`src/rtl/chunk_row_arbiter_pkg.sv`:
```
// rtl/chunk_row_arbiter_pkg.sv - shared configuration and FSM encoding for the chunk row arbiter
package TauCfg;

    localparam int GLOBAL_ADDR_BW = 32;
    localparam int DIM            = 2;
    localparam int VSIZE          = 8;
    localparam int NREQ_DEFAULT   = 2;

    typedef enum logic [1:0] {
        ARB_IDLE   = 2'd0,
        ARB_ISSUE  = 2'd1,
        ARB_STREAM = 2'd2
    } arb_state_t;

endpackage

```
`src/rtl/chunk_row_arbiter_picker.sv`:
```
// rtl/chunk_row_arbiter_picker.sv - round-robin pick of the first request at or after the pointer
module chunk_row_arbiter_picker #(
    parameter int NREQ = 2,
    parameter int IBW  = $clog2(NREQ)
) (
    input  logic [NREQ-1:0] req,
    input  logic [IBW-1:0]  ptr,
    output logic            any,
    output logic [NREQ-1:0] grant_oh,
    output logic [IBW-1:0]  grant_idx
);

    logic [IBW-1:0] idx;

    always_comb begin
        any       = 1'b0;
        grant_oh  = '0;
        grant_idx = '0;
        idx       = '0;
        for (int k = 0; k < NREQ; k++) begin
            idx = IBW'((int'(ptr) + k) % NREQ);
            if (!any && req[idx]) begin
                any           = 1'b1;
                grant_oh[idx] = 1'b1;
                grant_idx     = idx;
            end
        end
    end

endmodule

```
`src/rtl/chunk_row_arbiter.sv`:
```
// rtl/chunk_row_arbiter.sv - shares one row-start generator among NREQ requesters, one command at a time
module chunk_row_arbiter #(
    parameter int NREQ  = TauCfg::NREQ_DEFAULT,
    parameter int GBW   = TauCfg::GLOBAL_ADDR_BW,
    parameter int DIM   = TauCfg::DIM,
    parameter int VSIZE = TauCfg::VSIZE,
    parameter int V_BW  = $clog2(VSIZE),
    parameter int IBW   = $clog2(NREQ)
) (
    input  logic                                i_clk,
    input  logic                                i_rst,
    input  logic [NREQ-1:0]                     req_rdy,
    output logic [NREQ-1:0]                     req_ack,
    input  logic [NREQ-1:0][DIM-1:0][GBW-1:0]   i_req_mofs,
    input  logic [NREQ-1:0][DIM-1:0][GBW-1:0]   i_req_mbound,
    input  logic [NREQ-1:0][DIM-1:0][GBW-1:0]   i_req_mlast,
    input  logic [NREQ-1:0][DIM-1:0][V_BW-1:0]  i_req_mpad,
    input  logic [NREQ-1:0][GBW-1:0]            i_req_maddr,
    input  logic [NREQ-1:0]                     i_req_wrap,
    output logic                                mofs_rdy,
    input  logic                                mofs_ack,
    output logic [DIM-1:0][GBW-1:0]             o_mofs,
    output logic [DIM-1:0][GBW-1:0]             o_mbound,
    output logic [DIM-1:0][GBW-1:0]             o_mlast,
    output logic [DIM-1:0][V_BW-1:0]            o_mpad,
    output logic [GBW-1:0]                      o_maddr,
    output logic                                o_wrap,
    input  logic                                row_rdy,
    output logic                                row_ack,
    input  logic                                i_row_islast,
    output logic [NREQ-1:0]                     out_rdy,
    input  logic [NREQ-1:0]                     out_ack,
    output logic [IBW-1:0]                      o_out_id,
    output logic                                o_busy
);

    import TauCfg::*;

    arb_state_t      state;
    arb_state_t      state_nxt;
    logic [IBW-1:0]  rr_ptr;
    logic [IBW-1:0]  grant;
    logic            pick_any;
    logic [NREQ-1:0] pick_oh;
    logic [IBW-1:0]  pick_idx;
    logic            take_grant;

    chunk_row_arbiter_picker #(
        .NREQ (NREQ),
        .IBW  (IBW)
    ) u_picker (
        .req       (req_rdy),
        .ptr       (rr_ptr),
        .any       (pick_any),
        .grant_oh  (pick_oh),
        .grant_idx (pick_idx)
    );

    assign take_grant = (state == ARB_IDLE) && pick_any;

    always_ff @(posedge i_clk) begin
        if (i_rst) begin
            state <= ARB_IDLE;
        end else begin
            state <= state_nxt;
        end
    end

    always_comb begin
        state_nxt = state;
        case (state)
            ARB_IDLE:   if (pick_any) state_nxt = ARB_ISSUE;
            ARB_ISSUE:  if (mofs_ack) state_nxt = ARB_STREAM;
            ARB_STREAM: if (row_rdy && out_ack[grant] && i_row_islast) state_nxt = ARB_IDLE;
            default:    state_nxt = ARB_IDLE;
        endcase
    end

    // Command fields are captured once at grant so requester churn cannot leak into the issued command.
    always_ff @(posedge i_clk) begin
        if (i_rst) begin
            rr_ptr   <= '0;
            grant    <= '0;
            o_mofs   <= '0;
            o_mbound <= '0;
            o_mlast  <= '0;
            o_mpad   <= '0;
            o_maddr  <= '0;
            o_wrap   <= 1'b0;
        end else if (take_grant) begin
            rr_ptr   <= (pick_idx == IBW'(NREQ - 1)) ? '0 : pick_idx + 1'b1;
            grant    <= pick_idx;
            o_mofs   <= i_req_mofs[pick_idx];
            o_mbound <= i_req_mbound[pick_idx];
            o_mlast  <= i_req_mlast[pick_idx];
            o_mpad   <= i_req_mpad[pick_idx];
            o_maddr  <= i_req_maddr[pick_idx];
            o_wrap   <= i_req_wrap[pick_idx];
        end
    end

    // Every handshake output is forced low while reset is held so nothing completes on the reset edge.
    always_comb begin
        req_ack  = '0;
        mofs_rdy = 1'b0;
        row_ack  = 1'b0;
        out_rdy  = '0;
        o_busy   = 1'b0;
        o_out_id = '0;
        if (!i_rst) begin
            case (state)
                ARB_IDLE: begin
                    req_ack = pick_oh;
                end
                ARB_ISSUE: begin
                    mofs_rdy = 1'b1;
                    o_busy   = 1'b1;
                    o_out_id = grant;
                end
                ARB_STREAM: begin
                    out_rdy[grant] = row_rdy;
                    row_ack        = out_ack[grant];
                    o_busy         = 1'b1;
                    o_out_id       = grant;
                end
                default: begin
                    o_busy = 1'b0;
                end
            endcase
        end
    end

endmodule

```
`config.mk`:
```
export PLATFORM = ihp-sg13g2
export DESIGN_NAME = chunk_row_arbiter
export DESIGN_NICKNAME = d
export VERILOG_FILES = /design/src/rtl/chunk_row_arbiter_pkg.sv /design/src/rtl/chunk_row_arbiter_picker.sv /design/src/rtl/chunk_row_arbiter.sv
export SDC_FILE = /design/constraint.sdc
export NUM_CORES = 1
export LEC_CHECK = 0
export BUFFER_PORTS_ARGS = -buffer_cell sg13g2_buf_2
export CORE_UTILIZATION = 45
export DETAILED_ROUTE_END_ITERATION = 6
export MAX_ROUTING_LAYER = Metal4
export PLACE_DENSITY_LB_ADDON = 0.05
export SLEW_MARGIN = 5
export SYNTH_ARGS = -nofsm -noshare
export SYNTH_HDL_FRONTEND = slang
export SYNTH_SLANG_ARGS = --single-unit
export TNS_END_PERCENT = 30
```
`constraint.sdc`:
```
create_clock -name i_clk -period 1.45 [get_ports i_clk]
set_clock_uncertainty 0.05 [all_clocks]
set_input_delay 0.29 -clock i_clk [delete_from_list [all_inputs] [get_ports i_clk]]
set_output_delay 0.29 -clock i_clk [all_outputs]
set_load 0.1 [all_outputs]
```
# After elaboration in Yosys (flattened, before gate mapping)
# Index checks and enable logic that the tools add are counted.
totals:
  ff_bits: 235
  in_bits: 471
  output_inout_bits: 239
  elab_cells: 87
classes:
  addsub: 2
  magnitude_cmp: 7
  eq_ne: 5
  n_mux: 47
  bitwise: 2
  reduce_logical: 11
ops:
  columns: ["op", "n"]
  rows:
  - ["$mux W64", 6]
  - ["$mux W32", 2]
  - ["$mux W1", 24]
  - ["$mux W2", 9]
  - ["$mux W6", 2]
  - ["$lt A1 B2 Y1 const B", 4]
  - ["$logic_and A1 B1 Y1", 7]
  - ["$ne A2 B2 Y1 const B", 3]
  - ["$pmux W2 S3", 1]
  - ["$demux W1 S1", 3]
  - ["$ge A1 B1 Y1 const B", 3]
  - ["$reduce_and A3 Y1", 1]
  - ["$add A1 B1 Y1 const B", 2]
  - ["$and A2 B2 Y2", 1]
  - ["$eq A2 B1 Y1 const B", 1]
  - ["$eq A2 B2 Y1 const B", 1]
  - ["$logic_not A2 Y1", 1]
  - ["$or A2 B2 Y2", 1]
  - ["$reduce_or A2 Y1", 1]
  - ["$logic_not A1 Y1", 1]

# Longest topological paths before layout
# Gate-level depths: netlist of the first run.
logic_depth:
  word_depth: 9
  ltp_mapped: 7
  mapped_depth_nobuf: 4

# Modules after synthesis
# From an unflattened synthesis of the first run, not the netlist that was laid out.
hier_totals:
  cells_unflattened: 1354
  area_unflattened_um2: 27290.4
modules_own_cells:
  columns: ["module", "n_inst", "cells_per_inst", "area_each_um2", "seq_area_each_um2"]
  rows:
  - ["chunk_row_arbiter", 1, 1348, 27241.4, 11512.4]
  - ["chunk_row_arbiter_picker", 1, 6, 49.0, 0.0]

# Worst setup path before layout of the first run
# Ideal clock, no wire load.
synth_path:
  kind: "input port to output port"
  from: "input port i_rst"
  to: "output port out_rdy[0]"
  arrival_ns: 1.795
  required_ns: 1.110
  setup_slack_ns: -0.685
  stages: 3
  n_path_buf: 2
  path_cell_list: "buf_2 -> buf_1 -> nor4_1"
synth_between:
  elab_chain_cells: 1
synth_rtl:
  columns: ["item", "line_no", "source"]
  rows:
  - ["start, declared", "chunk_row_arbiter.sv:11", "input logic i_rst,"]
  - ["$mux W2", "chunk_row_arbiter.sv:110", "if (!i_rst) begin"]
  - ["end, declared", "chunk_row_arbiter.sv:31", "output logic [NREQ-1:0] out_rdy,"]
# No other way between the ends.

# Worst setup path in the final report of the first run
layout_path:
  from: "register state[1]"
  to: "output port req_ack[1]"
layout_between:
  elab_chain_cells: 3
layout_rtl:
  columns: ["item", "line_no", "source"]
  rows:
  - ["start, declared", "chunk_row_arbiter.sv:39", "arb_state_t state;"]
  - ["start signal, assigned", "chunk_row_arbiter.sv:65", "state <= state_nxt;"]
  - ["$logic_not A2 Y1", "chunk_row_arbiter.sv:111", "case (state)"]
  - ["$mux W2", "chunk_row_arbiter.sv:111", null]
  - ["$mux W2", "chunk_row_arbiter.sv:110", null]
  - ["end, declared", "chunk_row_arbiter.sv:13", "output logic [NREQ-1:0] req_ack,"]
# No other way between the ends.

==> results.json, run 1 <==
{
  "cp_top_family": "simple AND/OR/NAND/NOR gates",
  "grt_pass1_wl_um": 98400,
  "syn_inst": 1063,
  "slew_headroom": 0.901,
  "dr_wl_metal4_um": 2800,
  "total_power_mw": 20.1,
  "dr.pass1.iters": 5,
  "crit_slowest_cell": "dfrbpq_2",
  "drt_iter0_drc": 709,
  "start_kind": "flop",
  "ir_drop_mv": 17.1,
  "ys_seq_area_frac": 0.575,
  "fp.coreArea_um2": 43700,
  "dieArea_um2": 60500,
  "cts_buffers": 39,
  "syn-cell-area_um2": 20000,
  "seq_power_share": 0.488,
  "nWellTaps": 0,
  "r2r_end": "o_mbound[58]",
  "drv_fanout": 0,
  "vias_per_cell": 5.63,
  "switchingPower_mw": 5.52,
  "overflow": 0,
  "antenna_found_initial": 0,
  "dr_wl_metal3_um": 33300,
  "grt_start_max_net_pins": 9,
  "synth_common_cells": "dfrbpq_1, a21oi_1, nand2_1",
  "drive_above_1_share": 0.387,
  "cp.arrival_ps": 1020,
  "synth_top_area_frac": 0.575,
  "path_class": "reg2out",
  "synth.area.top_cells": "dfrbpq_1, a22oi_1, a21oi_1",
  "r2r_cells": 8,
  "dp_hpwl_um": 60100,
  "worstPathRequired_ps": 1110,
  "p_int_mw": 14.6,
  "swShare": 0.275,
  "hold_violations": 0,
  "ant_nets": 0,
  "syn_area_per_cell_um2": 18.8,
  "root_buffer": "buf_8",
  "pwr-share-comb": 0.229,
  "worstHoldStart": "i_req_maddr[15]",
  "cts_tree": "built",
  "cts_sinks": 235,
  "wl_metal2_um": 33600,
  "ys_seq_elements": 235,
  "groute.usage.overall": 0.201,
  "crit_chain": "nor2_2, and3_2, nor2b_2, buf_16",
  "path_clk_slew_ps": 30,
  "start_util": 0.458,
  "pwr-share-clk": 0.283,
  "io_buffers": 709,
  "powerDensity_nw_per_um2": 669,
  "maxCapViolations": 0,
  "die_height_um": 246,
  "timing.final.crit_period_ps": 1360,
  "die_width_um": 246,
  "ioPinCount": 710,
  "slew_violations": 0,
  "grt_pass1_vias": 12510,
  "clockBufferDepth": 3,
  "worstPathMaxFanout": 6,
  "cp_num_buf_inv": 1,
  "hold-path-cell-count": 3,
  "yosys_warnings": 1,
  "cp-end-kind": "output port",
  "dp_slack_ps": 46.4,
  "reg2reg_slack_ps": 120,
  "tightest_slew_ps": 247,
  "antenna_cells": 0,
  "outcome": "finished clean",
  "ys.flop_type": "dfrbpq_1",
  "gp_congestion": 0.829,
  "drc": 0,
  "p_leak_nw": 1070,
  "clk_latency_ps": 290,
  "ys_types": 25,
  "synth.most_common_cell": "dfrbpq_1",
  "via_count": 12019,
  "setup_violations": 0,
  "htree_levels": 3,
  "yosysTopAreaCell": "dfrbpq_1",
  "wirelength_um": 69600,
  "rsz0062_at_grt": "false",
  "area_growth_pct": 50.1,
  "dr.max_layer_used": "Metal4",
  "period_share": 0.938,
  "cp_slowest_stage_delay_ps": 200,
  "whs_endpoint": "o_maddr[15]",
  "layout.nets": 2605,
  "rows": 55,
  "min_path_type": "in2reg",
  "fin_ws_ps": 89.8,
  "crit_start": "state[1]",
  "wire_per_inst_um": 32.6,
  "rr_startpoint": "state[1]",
  "fmax_mhz": 735
}
## how the worst max path moves through the flow
stage,to,cells after the start,slack (ps)
floorplan,req_ack[1],6,-230
global placement,o_mbound[22],8,100
detailed placement,o_mbound[60],8,50
CTS,o_out_id,4,-10
global route,o_mbound[53],8,0.5
finish,req_ack[1],4,90
## logic make-up after synthesis
logic type	after synthesis	share of synthesized area
muxes	1	0.000907
other	1	0.000363
and+or+nand+nor	254	0.0951
AOI/OAI and AO/OA	466	0.232
buffers and inverters	106	0.0965
DFF	235	0.575
## per-layer routing
layer,GRT usage,vias up
Metal5,-,-
Metal4,0.00358,0
Metal3,0.245,354
Metal2,0.342,5690
Metal1,-,5975
## worst reg2reg max path: cells and delay by family, from the launching register on
kind | cells | stage delay [ps]
buffers and inverters | 4 | 550
and+or+nand+nor | 3 | 330
DFF | 1 | 200
AOI/OAI and AO/OA | 1 | 80
## cell usage in the layout (no fill, tap or decap)
master,instances
tiehi,235
nand2b_1,3
and4_1,1
mux2_1,1
nor2b_1,2
nand2b_2,1
and3_2,2
or2_1,1
nor3_1,2
buf_1,128
buf_4,6
nor2_2,1
nor4_2,1
and2_2,1
buf_16,41
inv_1,1
buf_8,26
nand3b_1,1
nor2b_2,2
and3_1,1
a22oi_1,231
o21ai_1,1
nor2_1,2
nand2_1,232
buf_2,742
a21oi_1,233
dfrbpq_1,233
nand3_1,1
dfrbpq_2,2
a21oi_2,1
## per-stage QoR
stage,area (um^2),utilization,hold slack (ps),setup TNS [ps],cells
2_1_floorplan,21700,-,235,-456,1297
5_1_grt,30000,0.687,87.2,0,2135
6_report,30000,0.687,116,0,2135
3_5_place_dp,28300,0.648,274,0,2091
3_3_place_gp,28300,0.648,258,0,2091
4_1_cts,30000,0.687,89.6,-12.7,2134
## layout make-up
class	count	area, um^2
inverter	1	5.44
fill	2166	13700
multi-input combinational	721	6600
tie	235	1710
timing repair buffer	901	8510
clock buffer	42	1710
sequential	235	11500
## state kept, by name, summed over array words and instances, names as in the netlist
signal    flops
rr_ptr        1
grant         1
state         2
o_wrap        1
o_mbound     64
o_mofs       64
o_mpad        6
o_mlast      64
o_maddr      32
## power by group through the flow
stage | Sequential (mW) | Clock (mW) | Combinational [mW]
floorplan | 11.8 | 0 | 1.33
global placement | 9.85 | 0 | 4.52
detailed placement | 9.87 | 0 | 4.56
CTS | 9.80 | 5.74 | 4.57
global route | 9.84 | 5.98 | 4.83
finish | 9.81 | 5.70 | 4.61
## repair_timing
| item | 4_1_cts | 5_1_grt |
|---|---|---|
| setup endpoints to repair | 3 | 8 |
| setup buffers | 1 | 1 |
| cloned | 0 | 0 |
| pin swaps | 1 | 2 |
| hold buffers | 0 | 0 |
| hold endpoints to repair | 0 | 0 |
| gates resized for setup | 3 | 4 |
Power figures use the tool's default switching activity.
==> run 2, diff against run 1 <==
--- a/config.mk
+++ b/config.mk
@@ -6,7 +6,7 @@
 export NUM_CORES = 1
 export LEC_CHECK = 0
 export BUFFER_PORTS_ARGS = -buffer_cell sg13g2_buf_2
-export CORE_UTILIZATION = 45
+export CORE_UTILIZATION = 46
 export DETAILED_ROUTE_END_ITERATION = 6
 export MAX_ROUTING_LAYER = Metal4
 export PLACE_DENSITY_LB_ADDON = 0.05
==> results.json, run 2 (synthesized netlist as in run 1, its figures left out) <==
{
  "path_class": "reg2out",
  "slew_headroom": 0.890,
  "reg_top3": "o_mbound x64, o_mlast x64, o_mofs x64",
  "die_height_um": 244,
  "via_count": 12120,
  "ant_nets": 0,
  "drt_iter0_drc": 720,
  "fin_ws_ps": 14.5,
  "outcome": "finished clean",
  "rr_startpoint": "state[1]",
  "htree_levels": 3,
  "antenna_cells": 0,
  "grt_pass1_wl_um": 97100,
  "min_path_type": "in2reg",
  "maxCapViolations": 0,
  "worstPathRequired_ps": 1110,
  "clk_latency_ps": 290,
  "r2r_cells": 9,
  "ir_drop_mv": 13.8,
  "grt_start_max_net_pins": 9,
  "wirelength_um": 70600,
  "die_width_um": 244,
  "dr.pass1.iters": 5,
  "slew_violations": 0,
  "hold-path-cell-count": 3,
  "antenna_found_initial": 0,
  "ctsHoldBuffers": 0,
  "ioPinCount": 710,
  "tightest_slew_ps": 276,
  "timing.final.crit_period_ps": 1440,
  "rows": 54,
  "layout.nets": 2602,
  "drc": 0,
  "dieArea_um2": 59300,
  "dp_slack_ps": -35.5,
  "clockBufferDepth": 3,
  "path_clk_slew_ps": 30,
  "io_buffers": 709,
  "groute.usage.overall": 0.203,
  "worstHoldStart": "i_req_mbound[29]",
  "cts_buffers": 39,
  "whs_endpoint": "o_mbound[29]",
  "period_share": 0.990,
  "start_util": 0.471,
  "fmax_mhz": 697,
  "powerDensity_nw_per_um2": 672,
  "worstPathMaxFanout": 6,
  "overflow": 0,
  "tns_ps": 0,
  "start_kind": "flop",
  "reg2reg_slack_ps": 90,
  "area_growth_pct": 49.6,
  "drv_fanout": 0,
  "cp.arrival_ps": 1100,
  "r2r_end": "o_mbound[16]",
  "fp.coreArea_um2": 42500,
  "cp-end-kind": "output port",
  "setup_violations": 0,
  "cts_tree": "built",
  "rsz0062_at_grt": "true",
  "cts_sinks": 235,
  "hold_violations": 0,
  "layout_common_cells": "buf_2, tiehi, a21oi_1, dfrbpq_1, nand2_1",
  "wire_per_inst_um": 33.1,
  "vias_per_cell": 5.68,
  "p_leak_nw": 993,
  "dp_hpwl_um": 60500,
  "gp_congestion": 0.819,
  "nWellTaps": 0,
  "grt_pass1_vias": 12426,
  "drive_above_1_share": 0.386,
  "layout_commonest_cell": "buf_2",
  "root_buffer": "buf_8"
}
==> run 2: what timing repair did <==
action,CTS,global route
setup endpoints to repair,2,12
setup buffers,2,3
resized for setup,4,9
pin swaps,2,2
==> run 2: through the flow <==
stage	cells	util	hold WS, ps	total power [mW]	cell area [um^2]
floorplan	1297	-	235	13.2	21700
global placement	2084	0.662	257	14.3	28200
detailed placement	2085	0.662	267	14.4	28200
CTS	2129	0.703	89.1	20.1	29900
global route	2132	0.704	88.2	20.6	29900
finish	2132	0.704	115	20.1	29900
==> run 2: layout make-up <==
class                           instances  area (um^2)
Clock buffer                           42         1710
Fill cell                            2109        12600
Inverter                                1         5.44
Multi-Input combinational cell        721         6590
Sequential cell                       235        11500
Tie cell                              235         1710
Timing Repair Buffer                  898         8420
==> run 2: power by group <==
part	switching, mW	total (mW)	internal (mW)
Clock	1.95	5.71	3.76
Combinational	3.35	4.60	1.25
Sequential	0.238	9.81	9.57
==> run 2: routing by layer <==
| metal | GRT usage | wire [um] | vias up |
|---|---|---|---|
| Metal2 | 0.345 | 34200 | 5773 |
| Metal3 | 0.250 | 33700 | 378 |
| Metal4 | 0.00227 | 2710 | 0 |
| Metal5 | - | 0 | - |
| Metal1 | - | - | 5969 |
==> run 2: worst max-delay path by stage <==
stage / end / slack [ps] / from / cells after the start
2_1_floorplan: req_ack[1] / -230 / req_rdy[0] / 6
3_3_place_gp: o_mofs[7] / 10 / req_rdy[0] / 7
3_5_place_dp: o_mofs[15] / -40 / req_rdy[1] / 9
4_1_cts: req_ack[0] / 4 / state[0] / 5
5_1_grt: req_ack[0] / -80 / state[1] / 5
6_report: req_ack[0] / 10 / state[1] / 5
==> run 2: critical path: stages (launching register included) <==
cell and delay [ps]:
dfrbpq_2 200, nor2_2 90, and3_2 180, buf_8 80, nor2b_2 130, buf_16 110
